Note: the PDK is modified. The flow below ran on IHP SG13G2 with a modified .lib file, in which the cells' delays, pin capacitances and power were randomly rescaled. The results are therefore not those of the original IHP SG13G2. The other PDK files (.lef, .gds, wire RC) are unchanged.

--- src/rtl/axi_lite_master_if.sv ---
// Bundles the command/response port and the AXI-Lite AR/R/AW/W/B channels of axi_lite_master.
interface axi_lite_master_if #(
  parameter int unsigned ADDR_W = 4,
  parameter int unsigned DATA_W = 8
);
  // Local requester side
  logic              cmd_valid;
  logic              cmd_ready;
  logic              cmd_write;
  logic [ADDR_W-1:0] cmd_addr;
  logic [DATA_W-1:0] cmd_wdata;
  logic              rsp_valid;
  logic              rsp_ready;
  logic [DATA_W-1:0] rsp_rdata;
  logic              rsp_err;
  // AXI-Lite read channels
  logic [ADDR_W-1:0] read_address;
  logic              AR_VALID;
  logic              AR_READY;
  logic [DATA_W-1:0] data_read;
  logic              R_VALID;
  logic              R_READY;
  // AXI-Lite write channels
  logic [ADDR_W-1:0] write_address;
  logic              AW_VALID;
  logic              AW_READY;
  logic [DATA_W-1:0] write_data;
  logic              W_VALID;
  logic              W_READY;
  logic              B_VALID;
  logic              B_READY;

  modport master (
    input  cmd_valid, cmd_write, cmd_addr, cmd_wdata, rsp_ready,
    input  AR_READY, data_read, R_VALID, AW_READY, W_READY, B_VALID,
    output cmd_ready, rsp_valid, rsp_rdata, rsp_err,
    output read_address, AR_VALID, R_READY, write_address, AW_VALID, write_data, W_VALID, B_READY
  );

  modport slave (
    output cmd_valid, cmd_write, cmd_addr, cmd_wdata, rsp_ready,
    output AR_READY, data_read, R_VALID, AW_READY, W_READY, B_VALID,
    input  cmd_ready, rsp_valid, rsp_rdata, rsp_err,
    input  read_address, AR_VALID, R_READY, write_address, AW_VALID, write_data, W_VALID, B_READY
  );
endinterface

--- src/rtl/axi_lite_master.sv ---
// Command-driven AXI-Lite master: one read or write in flight, per-channel handshake timeout,
// fully registered outputs.
module axi_lite_master #(
  parameter int unsigned ADDR_W  = 4,
  parameter int unsigned DATA_W  = 8,
  parameter int unsigned TIMEOUT = 255
) (
  input logic               s_clk,
  input logic               rst,
  axi_lite_master_if.master bus
);

  // Counter only has to reach TIMEOUT-1
  localparam int unsigned CntW = (TIMEOUT > 1) ? $clog2(TIMEOUT) : 1;

  typedef enum logic [2:0] {StIdle, StAr, StR, StAw, StW, StB, StRsp} state_e;

  state_e            state_q, state_d;
  logic [CntW-1:0]   cnt_q, cnt_d;
  logic [DATA_W-1:0] wdata_q, wdata_d;
  logic              cmd_ready_q, cmd_ready_d;
  logic              rsp_valid_q, rsp_valid_d;
  logic [DATA_W-1:0] rsp_rdata_q, rsp_rdata_d;
  logic              rsp_err_q, rsp_err_d;
  logic [ADDR_W-1:0] read_address_q, read_address_d;
  logic              ar_valid_q, ar_valid_d;
  logic              r_ready_q, r_ready_d;
  logic [ADDR_W-1:0] write_address_q, write_address_d;
  logic              aw_valid_q, aw_valid_d;
  logic [DATA_W-1:0] write_data_q, write_data_d;
  logic              w_valid_q, w_valid_d;
  logic              b_ready_q, b_ready_d;
  logic              timeout_hit;
  logic              abort;

  // TIMEOUT == 0 disables the guard entirely
  assign timeout_hit = (TIMEOUT != 0) && (cnt_q == CntW'(TIMEOUT - 1));

  // Next-state and registered-output logic; abort collapses any channel wait into an error response
  always_comb begin
    state_d         = state_q;
    cnt_d           = cnt_q;
    wdata_d         = wdata_q;
    cmd_ready_d     = cmd_ready_q;
    rsp_valid_d     = rsp_valid_q;
    rsp_rdata_d     = rsp_rdata_q;
    rsp_err_d       = rsp_err_q;
    read_address_d  = read_address_q;
    ar_valid_d      = ar_valid_q;
    r_ready_d       = r_ready_q;
    write_address_d = write_address_q;
    aw_valid_d      = aw_valid_q;
    write_data_d    = write_data_q;
    w_valid_d       = w_valid_q;
    b_ready_d       = b_ready_q;
    abort           = 1'b0;

    unique case (state_q)
      StIdle: begin
        if (bus.cmd_valid && cmd_ready_q) begin
          cmd_ready_d = 1'b0;
          cnt_d       = '0;
          if (bus.cmd_write) begin
            write_address_d = bus.cmd_addr;
            wdata_d         = bus.cmd_wdata;
            aw_valid_d      = 1'b1;
            state_d         = StAw;
          end else begin
            read_address_d = bus.cmd_addr;
            ar_valid_d     = 1'b1;
            state_d        = StAr;
          end
        end
      end
      StAr: begin
        if (bus.AR_READY) begin
          ar_valid_d = 1'b0;
          r_ready_d  = 1'b1;
          cnt_d      = '0;
          state_d    = StR;
        end else if (timeout_hit) begin
          abort = 1'b1;
        end else begin
          cnt_d = cnt_q + CntW'(1);
        end
      end
      StR: begin
        if (bus.R_VALID) begin
          rsp_rdata_d = bus.data_read;
          r_ready_d   = 1'b0;
          rsp_valid_d = 1'b1;
          state_d     = StRsp;
        end else if (timeout_hit) begin
          abort = 1'b1;
        end else begin
          cnt_d = cnt_q + CntW'(1);
        end
      end
      StAw: begin
        if (bus.AW_READY) begin
          aw_valid_d   = 1'b0;
          w_valid_d    = 1'b1;
          write_data_d = wdata_q;
          cnt_d        = '0;
          state_d      = StW;
        end else if (timeout_hit) begin
          abort = 1'b1;
        end else begin
          cnt_d = cnt_q + CntW'(1);
        end
      end
      StW: begin
        if (bus.W_READY) begin
          w_valid_d = 1'b0;
          b_ready_d = 1'b1;
          cnt_d     = '0;
          state_d   = StB;
        end else if (timeout_hit) begin
          abort = 1'b1;
        end else begin
          cnt_d = cnt_q + CntW'(1);
        end
      end
      StB: begin
        if (bus.B_VALID) begin
          b_ready_d   = 1'b0;
          rsp_rdata_d = '0;
          rsp_valid_d = 1'b1;
          state_d     = StRsp;
        end else if (timeout_hit) begin
          abort = 1'b1;
        end else begin
          cnt_d = cnt_q + CntW'(1);
        end
      end
      StRsp: begin
        if (bus.rsp_ready) begin
          rsp_valid_d = 1'b0;
          rsp_err_d   = 1'b0;
          cmd_ready_d = 1'b1;
          state_d     = StIdle;
        end
      end
      default: state_d = StIdle;
    endcase

    if (abort) begin
      ar_valid_d  = 1'b0;
      r_ready_d   = 1'b0;
      aw_valid_d  = 1'b0;
      w_valid_d   = 1'b0;
      b_ready_d   = 1'b0;
      rsp_rdata_d = '0;
      rsp_err_d   = 1'b1;
      rsp_valid_d = 1'b1;
      state_d     = StRsp;
    end
  end

  // State and output registers with synchronous active-high reset
  always_ff @(posedge s_clk) begin
    if (rst) begin
      state_q         <= StIdle;
      cnt_q           <= '0;
      wdata_q         <= '0;
      cmd_ready_q     <= 1'b1;
      rsp_valid_q     <= 1'b0;
      rsp_rdata_q     <= '0;
      rsp_err_q       <= 1'b0;
      read_address_q  <= '0;
      ar_valid_q      <= 1'b0;
      r_ready_q       <= 1'b0;
      write_address_q <= '0;
      aw_valid_q      <= 1'b0;
      write_data_q    <= '0;
      w_valid_q       <= 1'b0;
      b_ready_q       <= 1'b0;
    end else begin
      state_q         <= state_d;
      cnt_q           <= cnt_d;
      wdata_q         <= wdata_d;
      cmd_ready_q     <= cmd_ready_d;
      rsp_valid_q     <= rsp_valid_d;
      rsp_rdata_q     <= rsp_rdata_d;
      rsp_err_q       <= rsp_err_d;
      read_address_q  <= read_address_d;
      ar_valid_q      <= ar_valid_d;
      r_ready_q       <= r_ready_d;
      write_address_q <= write_address_d;
      aw_valid_q      <= aw_valid_d;
      write_data_q    <= write_data_d;
      w_valid_q       <= w_valid_d;
      b_ready_q       <= b_ready_d;
    end
  end

  assign bus.cmd_ready     = cmd_ready_q;
  assign bus.rsp_valid     = rsp_valid_q;
  assign bus.rsp_rdata     = rsp_rdata_q;
  assign bus.rsp_err       = rsp_err_q;
  assign bus.read_address  = read_address_q;
  assign bus.AR_VALID      = ar_valid_q;
  assign bus.R_READY       = r_ready_q;
  assign bus.write_address = write_address_q;
  assign bus.AW_VALID      = aw_valid_q;
  assign bus.write_data    = write_data_q;
  assign bus.W_VALID       = w_valid_q;
  assign bus.B_READY       = b_ready_q;

endmodule

--- src/flat_wrapper.sv ---
// flat-port wrapper written by rule: the top's interface ports become plain ports
module axi_lite_master_flat 
#(
  parameter int unsigned ADDR_W  = 4,
  parameter int unsigned DATA_W  = 8,
  parameter int unsigned TIMEOUT = 255
)
  (s_clk, rst, bus_cmd_valid, bus_cmd_write, bus_cmd_addr, bus_cmd_wdata, bus_rsp_ready, bus_AR_READY, bus_data_read, bus_R_VALID, bus_AW_READY, bus_W_READY, bus_B_VALID, bus_cmd_ready, bus_rsp_valid, bus_rsp_rdata, bus_rsp_err, bus_read_address, bus_AR_VALID, bus_R_READY, bus_write_address, bus_AW_VALID, bus_write_data, bus_W_VALID, bus_B_READY);
  axi_lite_master_if #(.ADDR_W(ADDR_W), .DATA_W(DATA_W)) bus_i ();
  input logic s_clk;
  input logic rst;
  input wire logic [$bits(bus_i.cmd_valid)-1:0] bus_cmd_valid;
  input wire logic [$bits(bus_i.cmd_write)-1:0] bus_cmd_write;
  input wire logic [$bits(bus_i.cmd_addr)-1:0] bus_cmd_addr;
  input wire logic [$bits(bus_i.cmd_wdata)-1:0] bus_cmd_wdata;
  input wire logic [$bits(bus_i.rsp_ready)-1:0] bus_rsp_ready;
  input wire logic [$bits(bus_i.AR_READY)-1:0] bus_AR_READY;
  input wire logic [$bits(bus_i.data_read)-1:0] bus_data_read;
  input wire logic [$bits(bus_i.R_VALID)-1:0] bus_R_VALID;
  input wire logic [$bits(bus_i.AW_READY)-1:0] bus_AW_READY;
  input wire logic [$bits(bus_i.W_READY)-1:0] bus_W_READY;
  input wire logic [$bits(bus_i.B_VALID)-1:0] bus_B_VALID;
  output wire logic [$bits(bus_i.cmd_ready)-1:0] bus_cmd_ready;
  output wire logic [$bits(bus_i.rsp_valid)-1:0] bus_rsp_valid;
  output wire logic [$bits(bus_i.rsp_rdata)-1:0] bus_rsp_rdata;
  output wire logic [$bits(bus_i.rsp_err)-1:0] bus_rsp_err;
  output wire logic [$bits(bus_i.read_address)-1:0] bus_read_address;
  output wire logic [$bits(bus_i.AR_VALID)-1:0] bus_AR_VALID;
  output wire logic [$bits(bus_i.R_READY)-1:0] bus_R_READY;
  output wire logic [$bits(bus_i.write_address)-1:0] bus_write_address;
  output wire logic [$bits(bus_i.AW_VALID)-1:0] bus_AW_VALID;
  output wire logic [$bits(bus_i.write_data)-1:0] bus_write_data;
  output wire logic [$bits(bus_i.W_VALID)-1:0] bus_W_VALID;
  output wire logic [$bits(bus_i.B_READY)-1:0] bus_B_READY;
  assign bus_i.cmd_valid = bus_cmd_valid;
  assign bus_i.cmd_write = bus_cmd_write;
  assign bus_i.cmd_addr = bus_cmd_addr;
  assign bus_i.cmd_wdata = bus_cmd_wdata;
  assign bus_i.rsp_ready = bus_rsp_ready;
  assign bus_i.AR_READY = bus_AR_READY;
  assign bus_i.data_read = bus_data_read;
  assign bus_i.R_VALID = bus_R_VALID;
  assign bus_i.AW_READY = bus_AW_READY;
  assign bus_i.W_READY = bus_W_READY;
  assign bus_i.B_VALID = bus_B_VALID;
  assign bus_cmd_ready = bus_i.cmd_ready;
  assign bus_rsp_valid = bus_i.rsp_valid;
  assign bus_rsp_rdata = bus_i.rsp_rdata;
  assign bus_rsp_err = bus_i.rsp_err;
  assign bus_read_address = bus_i.read_address;
  assign bus_AR_VALID = bus_i.AR_VALID;
  assign bus_R_READY = bus_i.R_READY;
  assign bus_write_address = bus_i.write_address;
  assign bus_AW_VALID = bus_i.AW_VALID;
  assign bus_write_data = bus_i.write_data;
  assign bus_W_VALID = bus_i.W_VALID;
  assign bus_B_READY = bus_i.B_READY;
  axi_lite_master #(.ADDR_W(ADDR_W), .DATA_W(DATA_W), .TIMEOUT(TIMEOUT)) u_core (.s_clk(s_clk), .rst(rst), .bus(bus_i));
endmodule
--- config.mk ---
export PLATFORM = ihp-sg13g2
export DESIGN_NAME = axi_lite_master_flat
export DESIGN_NICKNAME = d
export VERILOG_FILES = /design/src/rtl/axi_lite_master_if.sv /design/src/rtl/axi_lite_master.sv /design/src/flat_wrapper.sv
export SDC_FILE = /design/constraint.sdc
export NUM_CORES = 1
export LEC_CHECK = 0
export BUFFER_PORTS_ARGS = -buffer_cell sg13g2_buf_2
export CAP_MARGIN = 20
export CORE_UTILIZATION = 50
export CTS_CLUSTER_DIAMETER = 150
export CTS_CLUSTER_SIZE = 8
export DETAILED_ROUTE_END_ITERATION = 10
export LIB_FILES = /design/modified/sg13g2_stdcell_typ_1p20V_25C.lib
export PLACE_DENSITY_LB_ADDON = 0.12
export SLEW_MARGIN = 10
export SYNTH_ARGS = -nofsm -noshare
export SYNTH_HDL_FRONTEND = slang
export SYNTH_SLANG_ARGS = --single-unit
--- constraint.sdc ---
create_clock -name s_clk -period 1.4 [get_ports s_clk]
set_input_delay 0 -clock s_clk [delete_from_list [all_inputs] [get_ports s_clk]]
set_output_delay 0 -clock s_clk [all_outputs]
set_load 0.005 [all_outputs]
--- ihp-sg13g2_excerpts/config.mk ---
# Excerpt of ihp-sg13g2/config.mk
# A value set with ?= is a default, which the design's own settings replace.
export DONT_USE_CELLS += \
sg13g2_lgcp_1 \
sg13g2_sighold \
sg13g2_slgcp_1 \
sg13g2_dfrbp_2
export IO_PLACER_V ?= Metal2
export IO_PLACER_H ?= Metal3
export CORE_MARGIN ?= 17.5
export PLACE_DENSITY ?= 0.65
export MIN_ROUTING_LAYER    ?= Metal2
export MAX_ROUTING_LAYER    ?= Metal5
--- ihp-sg13g2_excerpts/tech.lef ---
# Excerpt of ihp-sg13g2/lef/sg13g2_tech.lef
LAYER Metal1
  TYPE ROUTING ;
  DIRECTION HORIZONTAL ;
  PITCH 0.42 ;
  WIDTH 0.16 ;
END Metal1
LAYER Metal2
  TYPE ROUTING ;
  DIRECTION VERTICAL ;
  PITCH 0.48 ;
  WIDTH 0.20 ;
END Metal2
LAYER Metal3
  TYPE ROUTING ;
  DIRECTION HORIZONTAL ;
  PITCH 0.42 ;
  WIDTH 0.20 ;
END Metal3
LAYER Metal4
  TYPE ROUTING ;
  DIRECTION VERTICAL ;
  PITCH 0.48 ;
  WIDTH 0.20 ;
END Metal4
LAYER Metal5
  TYPE ROUTING ;
  DIRECTION HORIZONTAL ;
  PITCH 0.42 ;
  WIDTH 0.20 ;
END Metal5
# Excerpt of ihp-sg13g2/lef/sg13g2_stdcell.lef
SITE CoreSite
  CLASS CORE ;
  SIZE 0.48 BY 3.78 ;
END CoreSite
--- ihp-sg13g2_excerpts/setRC.tcl ---
# Excerpt of ihp-sg13g2/setRC.tcl
# Resistance in kohm and capacitance in pF, per um of wire. Final timing uses extracted values instead.
set_layer_rc -layer Metal2 -resistance 2.53519E-03 -capacitance 1.69121E-04
set_layer_rc -layer Metal3 -resistance 1.54329E-03 -capacitance 1.82832E-04
set_layer_rc -layer Metal4 -resistance 6.31424E-04 -capacitance 1.66454E-04
set_layer_rc -layer Metal5 -resistance 6.84051E-04 -capacitance 8.57431E-05
set_wire_rc -signal -resistance 2.07259E-03 -capacitance 1.73072E-04
set_wire_rc -clock -resistance 2.48603E-03 -capacitance 1.44812E-04
--- ihp-sg13g2_excerpts/modified/cells.lib ---
/* Modified .lib (not the original IHP SG13G2 values) */
/* Excerpt of the modified library that the flow read. It holds, for a selection of cell families,
   the type with the most instances after synthesis of the first run. It also covers part of the
   worst setup path after layout of the first run. Delay tables are given for some arcs of that
   path, cut to the rows and columns near its slews and loads. Of an arc's conditions, only those
   that set its delay on the path are kept. Further tables are examples, with their first few index
   points only. Other cells, attributes and tables are omitted. */
/* /design/modified/sg13g2_stdcell_typ_1p20V_25C.lib (modified) */
library (sg13g2_stdcell_typ_1p20V_25C) {
  delay_model : table_lookup;
  capacitive_load_unit (1,pf);
  leakage_power_unit : "1pW";
  time_unit : "1ns";
  voltage_unit : "1V";
  nom_voltage : 1.2;
  power_lut_template (POWER_7x7ds1) {
    variable_1 : input_transition_time;
    variable_2 : total_output_net_capacitance;
  }
  lu_table_template (TIMING_DELAY_7x7ds1) {
    variable_1 : input_net_transition;
    variable_2 : total_output_net_capacitance;
  }
  power_lut_template (passive_POWER_7x1ds1) {
    variable_1 : input_transition_time;
  }
  cell (sg13g2_a21oi_1) {
    area : 9.072;
    cell_leakage_power : 125.925;
    pin (Y) {
      direction : "output";
      function : "!((A1*A2)+B1)";
      timing () {
        related_pin : "B1";
        timing_sense : negative_unate;
        timing_type : combinational;
        when : "(A1 * !A2)";
        cell_rise (TIMING_DELAY_7x7ds1) {
          index_1 ("0.0186, 0.0966");
          index_2 ("0.001, 0.0234");
          values ( \
            "0.0464644, 0.186776", \
            "0.0750479, 0.223775" \
          );
        }
      }
      internal_power () {
        related_pin : "B1";
        rise_power (POWER_7x7ds1) {
          index_1 ("0.0186, 0.0966");
          index_2 ("0.001, 0.0234");
          values ( \
            "0.00141106, 0.0016926", \
            "0.00137366, 0.00153601" \
          );
        }
      }
    }
    pin (A1) {
      direction : "input";
      capacitance : 0.00250155;
    }
    pin (A2) {
      direction : "input";
      capacitance : 0.00253108;
    }
    pin (B1) {
      direction : "input";
      capacitance : 0.00238898;
    }
  }
  cell (sg13g2_and2_1) {
    area : 9.072;
    cell_leakage_power : 92.1987;
    pin (X) {
      direction : "output";
      function : "(A*B)";
    }
    pin (A) {
      direction : "input";
      capacitance : 0.0019832;
    }
    pin (B) {
      direction : "input";
      capacitance : 0.00197817;
    }
  }
  cell (sg13g2_and3_2) {
    area : 12.7008;
    pin (X) {
      direction : "output";
      function : "(A*B*C)";
      timing () {
        related_pin : "C";
        timing_sense : positive_unate;
        timing_type : combinational;
        cell_rise (TIMING_DELAY_7x7ds1) {
          index_1 ("0.0966, 0.174, 0.3294");
          index_2 ("0.001, 0.0468");
          values ( \
            "0.179838, 0.283295", \
            "0.206383, 0.311281", \
            "0.248285, 0.357134" \
          );
        }
      }
    }
    pin (A) {
      direction : "input";
      capacitance : 0.00199248;
    }
    pin (B) {
      direction : "input";
      capacitance : 0.00196869;
    }
    pin (C) {
      direction : "input";
      capacitance : 0.00197172;
    }
  }
  cell (sg13g2_buf_1) {
    area : 7.2576;
    cell_leakage_power : 109.214;
    pin (X) {
      direction : "output";
      function : "A";
    }
    pin (A) {
      direction : "input";
      capacitance : 0.00172018;
    }
  }
  cell (sg13g2_buf_2) {
    area : 9.072;
    pin (X) {
      direction : "output";
      function : "A";
      timing () {
        related_pin : "A";
        timing_sense : positive_unate;
        timing_type : combinational;
        cell_rise (TIMING_DELAY_7x7ds1) {
          index_1 ("0.0186, 0.0966, 0.174");
          index_2 ("0.001, 0.0468, 0.078");
          values ( \
            "0.0768136, 0.172897, 0.232855", \
            "0.128107, 0.225671, 0.285563", \
            "0.161294, 0.260888, 0.320872" \
          );
        }
      }
    }
    pin (A) {
      direction : "input";
      capacitance : 0.00199064;
    }
  }
  cell (sg13g2_dfrbpq_1) {
    area : 48.9888;
    cell_leakage_power : 403.308;
    pin (Q) {
      direction : "output";
      function : "IQ";
    }
    pin (CLK) {
      direction : "input";
      capacitance : 0.00216035;
      internal_power () {
        rise_power (passive_POWER_7x1ds1) {
          index_1 ("0.0186, 0.0966, 0.174");
          values ( \
            "0.00607574, 0.00586328, 0.00587779" \
          );
        }
      }
    }
    pin (D) {
      direction : "input";
      capacitance : 0.0011073;
    }
    pin (RESET_B) {
      direction : "input";
      capacitance : 0.00396759;
    }
    ff (IQ,IQN) {
      clear : "RESET_B'";
      clocked_on : "CLK";
      next_state : "D";
    }
  }
  cell (sg13g2_dfrbpq_2) {
    area : 50.8032;
    pin (Q) {
      direction : "output";
      function : "IQ";
      timing () {
        related_pin : "CLK";
        timing_sense : non_unate;
        timing_type : rising_edge;
        cell_rise (TIMING_DELAY_7x7ds1) {
          index_1 ("0.0186, 0.0966, 0.174");
          index_2 ("0.001, 0.0468, 0.078");
          values ( \
            "0.177528, 0.2536, 0.299772", \
            "0.21733, 0.293392, 0.33953", \
            "0.244558, 0.320603, 0.366697" \
          );
        }
      }
    }
    pin (CLK) {
      direction : "input";
      capacitance : 0.00216767;
    }
    pin (D) {
      direction : "input";
      capacitance : 0.00111016;
    }
    pin (RESET_B) {
      direction : "input";
      capacitance : 0.00400196;
    }
    ff (IQ,IQN) {
      clear : "RESET_B'";
      clocked_on : "CLK";
      next_state : "D";
    }
  }
  cell (sg13g2_inv_1) {
    area : 5.4432;
    cell_leakage_power : 73.0837;
    pin (Y) {
      direction : "output";
      function : "!(A)";
      timing () {
        related_pin : "A";
        timing_sense : negative_unate;
        timing_type : combinational;
        cell_rise (TIMING_DELAY_7x7ds1) {
          index_1 ("0.0186, 0.0966, 0.174");
          index_2 ("0.001, 0.0234, 0.039");
          values ( \
            "0.0158348, 0.0653706, 0.0986655", \
            "0.0306717, 0.0980818, 0.132703", \
            "0.0380837, 0.123993, 0.162652" \
          );
        }
      }
    }
    pin (A) {
      direction : "input";
      capacitance : 0.00289612;
    }
  }
  cell (sg13g2_nand2_1) {
    area : 7.2576;
    cell_leakage_power : 95.0574;
    pin (Y) {
      direction : "output";
      function : "!(A*B)";
      timing () {
        related_pin : "A";
        timing_sense : negative_unate;
        timing_type : combinational;
        cell_rise (TIMING_DELAY_7x7ds1) {
          index_1 ("0.0186, 0.0966, 0.174");
          index_2 ("0.001, 0.0234");
          values ( \
            "0.0224908, 0.0859917", \
            "0.0432685, 0.128218", \
            "0.0536375, 0.161675" \
          );
        }
      }
      internal_power () {
        related_pin : "B";
        rise_power (POWER_7x7ds1) {
          index_1 ("0.0186, 0.0966");
          index_2 ("0.001, 0.0234");
          values ( \
            "0.00120843, 0.00129983", \
            "0.00111393, 0.0012155" \
          );
        }
      }
    }
    pin (A) {
      direction : "input";
      capacitance : 0.00202015;
    }
    pin (B) {
      direction : "input";
      capacitance : 0.00208468;
    }
  }
  cell (sg13g2_nor2_1) {
    area : 7.2576;
    cell_leakage_power : 45.6079;
    pin (Y) {
      direction : "output";
      function : "!(A+B)";
    }
    pin (A) {
      direction : "input";
      capacitance : 0.00206766;
    }
    pin (B) {
      direction : "input";
      capacitance : 0.00198496;
    }
  }
  cell (sg13g2_nor2b_2) {
    area : 12.7008;
    pin (Y) {
      direction : "output";
      function : "!(A+!B_N)";
      timing () {
        related_pin : "A";
        timing_sense : negative_unate;
        timing_type : combinational;
        cell_fall (TIMING_DELAY_7x7ds1) {
          index_1 ("0.0186, 0.0966, 0.174");
          index_2 ("0.001, 0.0468");
          values ( \
            "0.0160418, 0.0609695", \
            "0.0314364, 0.0979296", \
            "0.039537, 0.125724" \
          );
        }
      }
    }
    pin (A) {
      direction : "input";
      capacitance : 0.00385672;
    }
    pin (B_N) {
      direction : "input";
      capacitance : 0.00182272;
    }
  }
  cell (sg13g2_o21ai_1) {
    area : 9.072;
    cell_leakage_power : 146.902;
    pin (Y) {
      direction : "output";
      function : "!((A1+A2)*B1)";
      timing () {
        related_pin : "A1";
        timing_sense : negative_unate;
        timing_type : combinational;
        cell_fall (TIMING_DELAY_7x7ds1) {
          index_1 ("0.0186, 0.0966, 0.174");
          index_2 ("0.001, 0.0234");
          values ( \
            "0.0426353, 0.130073", \
            "0.0673552, 0.162431", \
            "0.0826951, 0.189794" \
          );
        }
      }
    }
    pin (A1) {
      direction : "input";
      capacitance : 0.00296696;
    }
    pin (A2) {
      direction : "input";
      capacitance : 0.00293973;
    }
    pin (B1) {
      direction : "input";
      capacitance : 0.00282447;
    }
  }
  cell (sg13g2_or3_1) {
    area : 12.7008;
    cell_leakage_power : 75.5923;
    pin (X) {
      direction : "output";
      function : "(A+B+C)";
      timing () {
        related_pin : "A";
        timing_sense : positive_unate;
        timing_type : combinational;
        cell_rise (TIMING_DELAY_7x7ds1) {
          index_1 ("0.0186, 0.0966, 0.174");
          index_2 ("0.001, 0.0234");
          values ( \
            "0.0761766, 0.155992", \
            "0.124422, 0.204703", \
            "0.157222, 0.238792" \
          );
        }
      }
    }
    pin (A) {
      direction : "input";
      capacitance : 0.0018419;
    }
    pin (B) {
      direction : "input";
      capacitance : 0.00179462;
    }
    pin (C) {
      direction : "input";
      capacitance : 0.00170619;
    }
  }
  cell (sg13g2_tiehi) {
    area : 7.2576;
    cell_leakage_power : 52.8402;
    pin (L_HI) {
      direction : "output";
      function : "1";
    }
  }
  cell (sg13g2_xor2_1) {
    area : 14.5152;
    cell_leakage_power : 147.854;
    pin (X) {
      direction : "output";
      function : "(A^B)";
      timing () {
        related_pin : "A";
        timing_sense : non_unate;
        timing_type : combinational;
        cell_rise (TIMING_DELAY_7x7ds1) {
          index_1 ("0.0186, 0.0966, 0.174");
          index_2 ("0.001, 0.0234");
          values ( \
            "0.0757568, 0.24596", \
            "0.112668, 0.288659", \
            "0.135257, 0.324603" \
          );
        }
      }
    }
    pin (A) {
      direction : "input";
      capacitance : 0.0053431;
    }
    pin (B) {
      direction : "input";
      capacitance : 0.00477612;
    }
  }
}
# results with the modified .lib
**Word level (Yosys, flattened, before mapping)**

Index checks and enable logic that the tools add are counted.
Widths: inputs -> output; s select.

- Memories kept: 0
- Flip-flop bits (word level): 51
- Output and inout port bits: 32
- Latch bits: 0
- Logic and storage cells: 127
- Bits in read-only memories: 0
- Input port bits: 30
- Memory bits (writable): 0

- $mul: 0
- $lt $le $gt $ge: 0
- Eq/ne operators: 25
- Shifts and indexed selects: 0
- Mux-type cells: 55
- Div/mod/pow operators: 0
- Reductions and logical operators: 29
- Bitwise operators: 1
- Add/subtract/negate cells: 1

Operators with widths:

| cell | count |
|---|---|
| $mux 8 | 9 |
| $pmux 8 s6 | 1 |
| $mux 1 | 26 |
| $mux 3 | 8 |
| $pmux 3 s7 | 1 |
| $reduce_and 3->1 | 7 |
| $ne 2x2->1 const B | 10 |
| $ne 3x2->1 const B | 6 |
| $reduce_bool 2->1 | 9 |
| $pmux 8 s2 | 1 |
| $reduce_and 4->1 | 4 |
| $reduce_and 7->1 | 2 |
| $pmux 1 s2 | 6 |
| $eq 3x3->1 const B | 3 |
| $add 8x1->8 const B | 1 |
| $eq 8x8->1 const B | 1 |
| $eq 3x2->1 const B | 2 |
| $reduce_bool 6->1 | 1 |
| $pmux 1 s5 | 1 |
| $reduce_and 2->1 | 2 |
| $reduce_bool 4->1 | 1 |
| $eq 3x1->1 const B | 1 |
| $logic_not 3->1 | 1 |
| $ne 3x1->1 const B | 1 |
| other kinds (6) | 6 |

**Depth between registers and ports, before layout**

Gate-level depths: netlist of the first run.

- Word-level depth: 6
- Mapped depth: 8

**Worst setup path after synthesis of the first run**

No wires, ideal clock.

- Path type: register to register
- Start point: register u_core.state_q[1]
- End point: register u_core.rsp_rdata_q[0] (netlist: u_core.bus.rsp_rdata[0])
- Setup time: 0.129 ns
- Slack: 0.251 ns
- Stages on the path, launching flop included: 8
- Buffers on the path: 2
- Data arrival time: 1.020 ns
- Period minus slack after synthesis: 1.149 ns
- Cells stage by stage: dfrbpq_1 buf_8 nand2b_1 nand4_1 and3_2 o21ai_1 buf_8 a21oi_2

- Cells in the longest elaborated chain, start to end: 3
- Elaborated cells on any way between the ends: 12

Ends and longest elaborated chain:

| what | RTL line | source |
|---|---|---|
| start, declared | axi_lite_master.sv:18 | `state_e state_q, state_d;` |
| start signal, assigned | axi_lite_master.sv:163 | `state_q <= StIdle;` |
| start signal, assigned | axi_lite_master.sv:179 | `state_q <= state_d;` |
| $eq 3x3->1 (tied with other cells) | axi_lite_master.sv:58 | `unique case (state_q)` |
| $pmux 1 s5 (tied with other cells) | axi_lite_master.sv:58 |  |
| $reduce_or 2->1 (no source line) or $reduce_and 3->1 (tied branches) | - |  |
| end signal, assigned | axi_lite_master.sv:184 | `rsp_rdata_q <= rsp_rdata_d;` |
| end, declared | axi_lite_master.sv:23 | `logic [DATA_W-1:0] rsp_rdata_q, rsp_rdata_d;` |

Several ways; a longest one is shown, not always the timed one.
A chain may end at the register's enable or synchronous reset.

**Final worst setup path of the first run**

- Start point: register u_core.state_q[0]
- End point: register u_core.rsp_rdata_q[6] (netlist: u_core.bus.rsp_rdata[6])

Same word-level chain as after synthesis.

**Use of the excerpt's cells after synthesis of the first run**

Cells by type:

| cell type | count | area of all instances (um^2) |
|---|---|---|
| nand2_1 | 65 | 471.7 |
| dfrbpq_1 | 51 | 2498.4 |
| a21oi_1 | 41 | 372.0 |
| o21ai_1 | 15 | 136.1 |
| nor2_1 | 13 | 94.3 |
| buf_1 | 7 | 50.8 |
| inv_1 | 7 | 38.1 |
| buf_2 | 5 | 45.4 |
| xor2_1 | 3 | 43.5 |
| or3_1 | 3 | 38.1 |
| and2_1 | 3 | 27.2 |
| and3_2 | 1 | 12.7 |
| nor2b_2 | 1 | 12.7 |
| tiehi | 1 | 7.3 |
| types not in the excerpt (15) | 71 | 830.8 |
| all cells | 287 | 4679.1 |

**Worst setup path after layout of the first run, arc by arc**

Loads are pin plus wire capacitance. Wire resistance can move a delay away from a plain table lookup.

- Path type: register to register
- Clock arrival at the launching flip-flop: 0.3042 ns

Arcs:

| cell type | arc | edge in and out | input wire delay (ns) | slew at the input (ns) | fanout | output load (pF) | cell delay (ns) | arrival at the output (ns) |
|---|---|---|---|---|---|---|---|---|
| dfrbpq_2 | CLK->Q | rise->rise | 0.0000 | 0.0590 | 7 | 0.0262 | 0.2397 | 0.5440 |
| buf_2 | A->X | rise->rise | 0.0006 | 0.0686 | 3 | 0.0125 | 0.1340 | 0.6786 |
| nor2b_2 | A->Y | rise->fall | 0.0000 | 0.0518 | 4 | 0.0152 | 0.0393 | 0.7180 |
| a22oi_1 | A2->Y | fall->rise | 0.0001 | 0.0330 | 6 | 0.0170 | 0.1686 | 0.8866 |
| and3_2 | C->X | rise->rise | 0.0001 | 0.1833 | 3 | 0.0093 | 0.2280 | 1.1147 |
| o21ai_1 | A1->Y | rise->fall | 0.0001 | 0.0542 | 3 | 0.0121 | 0.0990 | 1.2137 |
| buf_1 | A->X | fall->fall | 0.0001 | 0.0817 | 4 | 0.0196 | 0.1725 | 1.3863 |
| a21oi_1 | B1->Y | fall->rise | 0.0002 | 0.0952 | 1 | 0.0029 | 0.0871 | 1.4736 |

- Data arrival time: 1.4736 ns
- Required time: 1.5735 ns
- Slack: 0.0999 ns

# results with the modified .lib
==> results.cfg, run 1 <==
[outcome]
status = complete, no violations

[synth]
synth.mux.area_fraction_pct = 0
synth_cell_types = 29
yosys.area_share.simple_pct = 25.17
syn_inst = 287
yosysTopAreaCell = dfrbpq_1
synthTopCellsByArea = dfrbpq_1, nand2_1, a21oi_1
syn_area_sq_um = 4679
ys_seq_elements = 51
synth_area_per_cell_sq_um = 16.30
synth_compound_area_share_pct = 15.35
yosysSeqAreaShare_pct = 53.39
synth_comb_area_leader = simple AND/OR/NAND/NOR gates
synth-main-ff-cell = dfrbpq_1
synthXorXnorAreaFrac_pct = 1.241
synth.top_cells.by_count = nand2_1, dfrbpq_1, a21oi_1
synth_top_area_share_pct = 53.39
yosysWarnings = 1
yosysMostFrequentCell = nand2_1

[pwr]
total_power_mw = 2.537
peakVddDrop_mv = 4.187
combPwrFrac_pct = 30.1
switching_share_pct = 32.32
clkPwrFrac_pct = 18.4
pwr-share-seq_pct = 51.6
power.switching_uw = 820.1
intPower_mw = 1.717
powerDensity_nw_per_um2 = 401.3
leakage_nw = 191.9

[floorplan]
rows = 25
die_x_um = 131.7
core-area_sq_um = 9117
ios = 62
taps = 0
dieHeight_um = 131.7
die-area_sq_um = 17360
start_util_pct = 51.32

[setup_path]
crit_fanout = 7
crit_arrival_ns = 1.47
worstPathRequired_ns = 1.57
cp-start-kind = register
max_stage_delay_ns = 0.24
crit_type = register to register
slowest_stage = dfrbpq_2
crit_path_end_kind = register
critical_path.cell_chain = buf_2, nor2b_2, a22oi_1, and3_2, o21ai_1, buf_1, a21oi_1

[sta]
finalWorstSetupSlack_ns = 0.09987
worst_slew_pin_slew_ns = 0.2717
drv_fanout = 0
hold_slack_ns = 0.03447
setup_viol = 0
slew_violations = 0
timing.slew.headroom_pct = 89.16
tns_ns = 0
post-route-period-util_pct = 92.87
post-route-min-period_ns = 1.300
finClkSkew_ns = 0.004831
max_freq_mhz = 769.2
hold_viol = 0

[hold_path]
min_path_type = primary input to register

[place]
place.gp.congestion = 0.5023
hpwl_um = 7240
portBuffers = 61
dp_slack_ns = 0.0007083

[finish]
num-nets-final = 487
insertedDiodeCount = 0
syn_to_final_growth_pct = 35.13
drive_above_1_share_pct = 20.43
fill_cells = 456

[clock_network]
cts_buffers = 9
clock_latency_ns = 0.31
ctsLongestPathBuffers = 2
cts_tree = built
cts.htree.levels = 3
path_clk_slew_ns = 0.06
clock_sinks = 51
root_buffer = buf_4

[global_route]
grt_pass1_wl_um = 15130
overflow = 0
grt_pass1_vias = 2532
grt_max_degree = 9
antenna_found_initial = 0
grt_usage_pct = 7.616

[detailed_routing]
final_antenna_net_count = 0
drc = 0
via_per_inst = 5.250
vias = 2415
routed_wl_um = 9451
post_drt_wl_per_cell_um = 20.55
first_pass_iters = 4
drtIter0Drc = 182

[flow_run]
maxCapViolCount = 0
[through the flow]
step	instance area, sq um	instances	util (%)
final	6323	460	69.35
after floorplan	5042	337	-
after global placement	5626	411	61.71
after CTS	6265	453	68.72
after detailed placement	5626	411	61.71
after global routing	6323	460	69.35
[cell type report]
cell class                      instances  area, sq um  share of cell area [%]
Clock buffer                           14        176.0                   2.783
Inverter                                7        38.10                  0.6026
Multi-Input combinational cell        212         1954                   30.90
Sequential cell                        51         2500                   39.54
Tie cell                               51        370.1                   5.854
Timing Repair Buffer                  125         1285                   20.32
[metal layers]
layer	track usage (%)	wire, um
Metal5	0	0
Metal4	0.1898	263
Metal2	19.84	5311
Metal3	11.50	3876
[cells in the final DEF, fill, tap and decap left out]
| cell | count |
|---|---|
| and3_2 | 1 |
| buf_2 | 69 |
| nand2b_1 | 7 |
| nand4_1 | 16 |
| buf_4 | 10 |
| buf_1 | 32 |
| nand3b_1 | 4 |
| xor2_1 | 3 |
| or2_1 | 3 |
| and2_1 | 3 |
| o21ai_1 | 15 |
| nand3_1 | 10 |
| inv_1 | 7 |
| nand2_1 | 65 |
| nor2_2 | 5 |
| dfrbpq_1 | 50 |
| tiehi | 51 |
| dfrbpq_2 | 1 |
| a21oi_1 | 41 |
| dlygate4sd3_1 | 28 |
| nor2b_1 | 3 |
| a221oi_1 | 4 |
| nor2_1 | 13 |
| a22oi_1 | 5 |
| a21oi_2 | 5 |
| or3_1 | 3 |
| nor2b_2 | 1 |
| nor3_2 | 2 |
| a21o_1 | 2 |
| xnor2_1 | 1 |
[critical path: cells and delay by family, from the launching register on]
kind	cells	cell delay (ns)
DFF	1	0.24
and+or+nand+nor	2	0.27
AOI/OAI and AO/OA	3	0.36
buffers and inverters	2	0.30
[path summary, 6_finish.rpt]
kind,endpoint,start,cells past startpoint,slack (ns)
worst max register to register,u_core.bus.rsp_rdata[6],u_core.state_q[0],7,0.1
worst min-delay path,u_core.bus.AW_VALID,bus_cmd_valid,5,0.03
worst max-delay path,u_core.bus.rsp_rdata[6],u_core.state_q[0],7,0.1
worst min register to register,u_core.bus.write_data[6],u_core.wdata_q[6],2,0.31
[registers in the layout (all words and copies together), names as in the netlist]
name and count:
u_core.bus.AW_VALID 1, u_core.wdata_q 8, u_core.bus.read_address 4, u_core.bus.W_VALID 1, u_core.bus.R_READY 1, u_core.bus.write_data 8
u_core.bus.rsp_rdata 8, u_core.bus.AR_VALID 1, u_core.bus.B_READY 1, u_core.bus.cmd_ready 1, u_core.bus.write_address 4, u_core.bus.rsp_valid 1
u_core.state_q 3, u_core.cnt_q 8, u_core.bus.rsp_err 1
[power by group through the flow]
stage / registers [mW] / clock network (mW) / logic [mW]
final: 1.31 / 0.466 / 0.763
after global routing: 1.32 / 0.533 / 0.880
after CTS: 1.31 / 0.492 / 0.741
after detailed placement: 1.33 / 0 / 0.700
after global placement: 1.32 / 0 / 0.684
after floorplan: 1.30 / 0 / 0.466
[cell families after synthesis]
family | count (synthesis)
simple gates | 136
compound gates | 72
buf+inv | 23
flops | 51
other cells | 1
xor+xnor | 4
[what timing repair did]
item,4_1_cts,5_1_grt
endpoints found under the hold margin,32,0
hold buffers,28,0
setup endpoints to repair,7,24
pin swaps,0,3
setup buffers,0,7
resized for setup,1,4
No activity file was read; power rests on OpenSTA's default activity.
==> run 2: changes to the inputs <==
--- a/config.mk
+++ b/config.mk
@@ -13,6 +13,7 @@
 export DETAILED_ROUTE_END_ITERATION = 10
 export LIB_FILES = /design/modified/sg13g2_stdcell_typ_1p20V_25C.lib
 export PLACE_DENSITY_LB_ADDON = 0.12
+export SETUP_SLACK_MARGIN = 0.2
 export SLEW_MARGIN = 10
 export SYNTH_ARGS = -nofsm -noshare
 export SYNTH_HDL_FRONTEND = slang
# results with the modified .lib
==> results.cfg, run 2 (synthesis gave the netlist of run 1 again) <==
[finish]
final_cell_area_sq_um = 6584
mostFrequentLayoutCells = buf_2, nand2_1, tiehi, dfrbpq_1, buf_1
layout.area.seq_sq_um = 2511
drive_above_1_share_pct = 24.32
instances_no_fill = 481
num-nets-final = 508
multi_input_area_sq_um = 1980
final_common_cell = buf_2
fill_cells = 436
finish.utilization_pct = 72.22
insertedDiodeCount = 0
syn_to_final_growth_pct = 40.71

[place]
portBuffers = 61
dp_slack_ns = 0.0007083
hpwl_um = 7240
place.gp.congestion = 0.5023
placed_cell_area_sq_um = 5626
placed_cells = 411

[pwr]
pwr-share-seq_pct = 49.7
leakage_nw = 183.3
switching_share_pct = 32.45
intPower_mw = 1.784
clkPwrFrac_pct = 17.6
peakVddDrop_mv = 3.986
power.switching_uw = 857.1
combPwrFrac_pct = 32.7
total_power_mw = 2.642
powerDensity_nw_per_um2 = 401.2

[sta]
hold_slack_ns = 0.06346
slew_violations = 0
post-route-min-period_ns = 1.266
post-route-period-util_pct = 90.41
rsz0062_at_grt = true
finClkSkew_ns = 0.006923
timing.slew.headroom_pct = 91.13
max_freq_mhz = 790.0
hold_viol = 0
setup_viol = 0
tns_ns = 0
drv_fanout = 0
finalWorstSetupSlack_ns = 0.1342
worst_slew_pin_slew_ns = 0.2223

[global_route]
overflow = 0
grt_pass1_vias = 2526
grt_max_degree = 9
antenna_found_initial = 0
grt_pass1_wl_um = 15440
grt_usage_pct = 7.744

[detailed_routing]
drc = 0
via_per_inst = 5.235
drtIter0Drc = 147
routed_wl_um = 9727
vias = 2518
post_drt_wl_per_cell_um = 20.22
final_antenna_net_count = 0
first_pass_iters = 4

[clock_network]
ctsLongestPathBuffers = 2
cts_tree = built
cts.htree.levels = 3
root_buffer = buf_4
clock_latency_ns = 0.31
clock_sinks = 51
path_clk_slew_ns = 0.06
cts_buffers = 9

[outcome]
status = complete, no violations

[setup_path]
worstRegToRegCells = 7
cp-start-kind = register
r2r_slack_ns = 0.13
worstPathRequired_ns = 1.58
crit_type = register to register
crit_path_end_kind = register
reg2reg_from = u_core.state_q[0]
reg2reg_to = u_core.bus.rsp_rdata[7]
crit_fanout = 8
crit_arrival_ns = 1.44

[floorplan]
taps = 0
die_x_um = 131.7
start_util_pct = 51.32
dieHeight_um = 131.7
core-area_sq_um = 9117
rows = 25
ios = 62
die-area_sq_um = 17360

[hold_path]
whs_endpoint = u_core.bus.cmd_ready
min_path_type = primary input to register
whs_path_depth = 4
min_from = bus_cmd_valid

[flow_run]
maxCapViolCount = 0
-- run 2: changes by cell type in the layout (fill, tap and decap cells not counted), sizes merged --
cell,before,now
buf,111,132
-- run 2: layout make-up --
class                   count  area share (%)
inverters                   7          0.5787
tie cells                  51           5.621
multi-input cells         212           30.06
flip-flops and latches     51           38.14
repair buffers            146           22.93
clock buffers              14           2.673
-- run 2: power groups by stage --
stage	clock (mW)	combinational (mW)	sequential (mW)
after floorplan	0	0.466	1.30
after global placement	0	0.684	1.32
after detailed placement	0	0.700	1.33
after CTS	0.492	0.799	1.31
after global routing	0.534	0.982	1.33
final	0.466	0.863	1.31
-- run 2: worst max-delay path by stage --
stage | startpoint | endpoint | slack (ns)
final | u_core.state_q[0] | u_core.bus.rsp_rdata[7] | 0.13
after detailed placement | u_core.state_q[0] | u_core.bus.rsp_rdata[3] | 0.0007
after global routing | u_core.state_q[0] | u_core.cnt_q[7] | 0.04
after global placement | u_core.state_q[0] | u_core.bus.rsp_rdata[7] | 0.10
after CTS | u_core.state_q[0] | u_core.bus.rsp_rdata[6] | 0.18
after floorplan | u_core.state_q[1] | u_core.bus.rsp_rdata[0] | 0.25
-- run 2: worst max-delay path, stage by stage, from the launching register on --
cell and delay [ns]:
dfrbpq_2 0.24, buf_8 0.12, nor2b_1 0.05, a22oi_1 0.14
and3_2 0.22, o21ai_1 0.12, buf_8 0.17, a21oi_2 0.07
-- run 2: per-layer routing --
metal   wire (um)  track usage [%]  vias to the layer above  part of all wire [%]
Metal2       5479            20.55                     1101                    56
Metal4        304           0.1355                        2                   3.1
Metal3       3930            11.46                       55                    40
Metal5         13                0                        -                  0.13
Metal1          -                -                     1360                     -
-- run 2: what timing repair did --
action | CTS | global route
setup endpoints to repair | 42 | 47
hold endpoints to repair | 32 | 0
hold buffers | 28 | 0
setup buffers | 10 | 18
gates resized for setup | 18 | 13
pin swaps | 8 | 13
==> run 3: changes to the inputs <==
--- a/config.mk
+++ b/config.mk
@@ -13,6 +13,7 @@
 export DETAILED_ROUTE_END_ITERATION = 10
 export LIB_FILES = /design/modified/sg13g2_stdcell_typ_1p20V_25C.lib
 export PLACE_DENSITY_LB_ADDON = 0.12
+export RECOVER_POWER = 25
 export SETUP_SLACK_MARGIN = 0.2
 export SLEW_MARGIN = 10
 export SYNTH_ARGS = -nofsm -noshare
# results with the modified .lib
==> results.cfg, run 3 (synthesis gave the netlist of run 1 again) <==
[outcome]
status = complete, no violations

[global_route]
grt_pass1_wl_um = 15440
antenna_found_initial = 0
grt_pass1_vias = 2526
grt_max_degree = 9
grt_usage_pct = 7.744
overflow = 0

[floorplan]
core-area_sq_um = 9117
die_x_um = 131.7
die-area_sq_um = 17360
taps = 0
ios = 62
start_util_pct = 51.32
dieHeight_um = 131.7
rows = 25

[setup_path]
worstRegToRegCells = 7
max_stage_delay_ns = 0.24
crit_fanout = 8
r2r_slack_ns = 0.13
cp-start-kind = register
crit_arrival_ns = 1.44
critical_path.cell_chain = buf_8, nor2b_1, a22oi_1, and3_2, o21ai_1, buf_8, a21oi_2
crit_buf_inv = 2
worstPathRequired_ns = 1.57
crit_path_end_kind = register
cp_top_family = compound AO/OA/AOI/OAI gates
slowest_stage = dfrbpq_2
crit_type = register to register
cpMostUsedCell = buf_8
critical_path_depth = 7

[sta]
post-route-min-period_ns = 1.273
hold_viol = 0
max_freq_mhz = 785.8
post-route-period-util_pct = 90.90
finClkSkew_ns = 0.006917
slew_violations = 0
rsz0062_at_grt = true
worst_slew_pin_slew_ns = 0.2174
drv_fanout = 0
setup_viol = 0
timing.slew.headroom_pct = 91.33
tns_ns = 0

[pwr]
pwr-share-seq_pct = 49.9
clkPwrFrac_pct = 17.6
switching_share_pct = 32.51
leakage_nw = 183.0
combPwrFrac_pct = 32.5
intPower_mw = 1.776
peakVddDrop_mv = 4.001
power.switching_uw = 855.4
powerDensity_nw_per_um2 = 401.8
total_power_mw = 2.631

[clock_network]
cts.htree.levels = 3
root_buffer = buf_4
clock_sinks = 51
clock_latency_ns = 0.31
cts_tree = built
path_clk_slew_ns = 0.06
ctsLongestPathBuffers = 2
cts_buffers = 9

[detailed_routing]
dr_wl_metal3_um = 3893
via_per_inst = 5.216
drtIter0Drc = 128
drc = 0
first_pass_iters = 4
vias = 2509
routed_wl_um = 9699
metal2_length_um = 5493
routed-wl-metal4_um = 298
post_drt_wl_per_cell_um = 20.16
final_antenna_net_count = 0

[hold_path]
whs_path_depth = 4
min_path_type = primary input to register

[finish]
final_common_cell = nand2_1
syn_to_final_growth_pct = 39.94
num-nets-final = 508
mostFrequentLayoutCells = nand2_1, buf_1, buf_2, tiehi, dfrbpq_1
fill_cells = 445
drive_above_1_share_pct = 20.17
insertedDiodeCount = 0

[place]
place.gp.congestion = 0.5023
portBuffers = 61
hpwl_um = 7240

[flow_run]
maxCapViolCount = 0
## run 3: cell count changes in the layout (fill, tap and decap cells not counted)
| cell | delta |
|---|---|
| buf_1 | +20 |
| buf_2 | -20 |
## run 3: metrics by stage
step / hold slack [ns] / utilization [%] / cells / area [sq um] / setup WS (ns)
after floorplan: 0.1062 / - / 337 / 5042 / 0.2510
after global placement: 0.1949 / 61.71 / 411 / 5626 / 0.1014
after detailed placement: 0.1951 / 61.71 / 411 / 5626 / 0.0007083
after CTS: 0.02713 / 70.35 / 463 / 6414 / 0.1828
after global routing: 0.04609 / 71.82 / 481 / 6548 / 0.03749
final: 0.06852 / 71.82 / 481 / 6548 / 0.1273
## run 3: worst paths after layout
path	startpoint	endpoint
worst max-delay path	u_core.state_q[0]	u_core.bus.rsp_rdata[7]
worst min-delay path	bus_cmd_valid	u_core.bus.cmd_ready
worst max register to register	u_core.state_q[0]	u_core.bus.rsp_rdata[7]
worst min register to register	u_core.wdata_q[6]	u_core.bus.write_data[6]
## run 3: final cells by class
cell class	count	area (sq um)	area share [%]
sequential	51	2511	38.35
inverter	7	38.10	0.5819
clock buffer	14	176.0	2.688
tie	51	370.1	5.653
timing repair buffer	146	1473	22.50
multi-input combinational	212	1980	30.23
## run 3: power groups by stage
stage / Clock [mW] / Sequential, mW / Combinational (mW)
floorplan: 0 / 1.30 / 0.466
CTS: 0.492 / 1.31 / 0.799
global route: 0.534 / 1.33 / 0.974
finish: 0.464 / 1.31 / 0.855
global placement: 0 / 1.32 / 0.684
detailed placement: 0 / 1.33 / 0.700
## run 3: worst reg2reg max path, stage delays in order (launching register included)
cell and delay (ns):
dfrbpq_2 0.24, buf_8 0.12, nor2b_1 0.05, a22oi_1 0.14, and3_2 0.22, o21ai_1 0.13, buf_8 0.17, a21oi_2 0.07
## run 3: what timing repair did
action | 4_1_cts | 5_1_grt
hold buffers | 28 | 0
resized for setup | 18 | 13
setup endpoints to repair | 42 | 47
pin swaps | 8 | 13
hold endpoints to repair | 32 | 0
setup buffers | 10 | 18
## run 3: routing by layer
layer,vias to the layer above,track usage (%),share of wire [%]
Metal1,1360,-,-
Metal2,1101,20.55,57
Metal4,2,0.1355,3.1
Metal5,-,0,0.13
Metal3,46,11.46,40
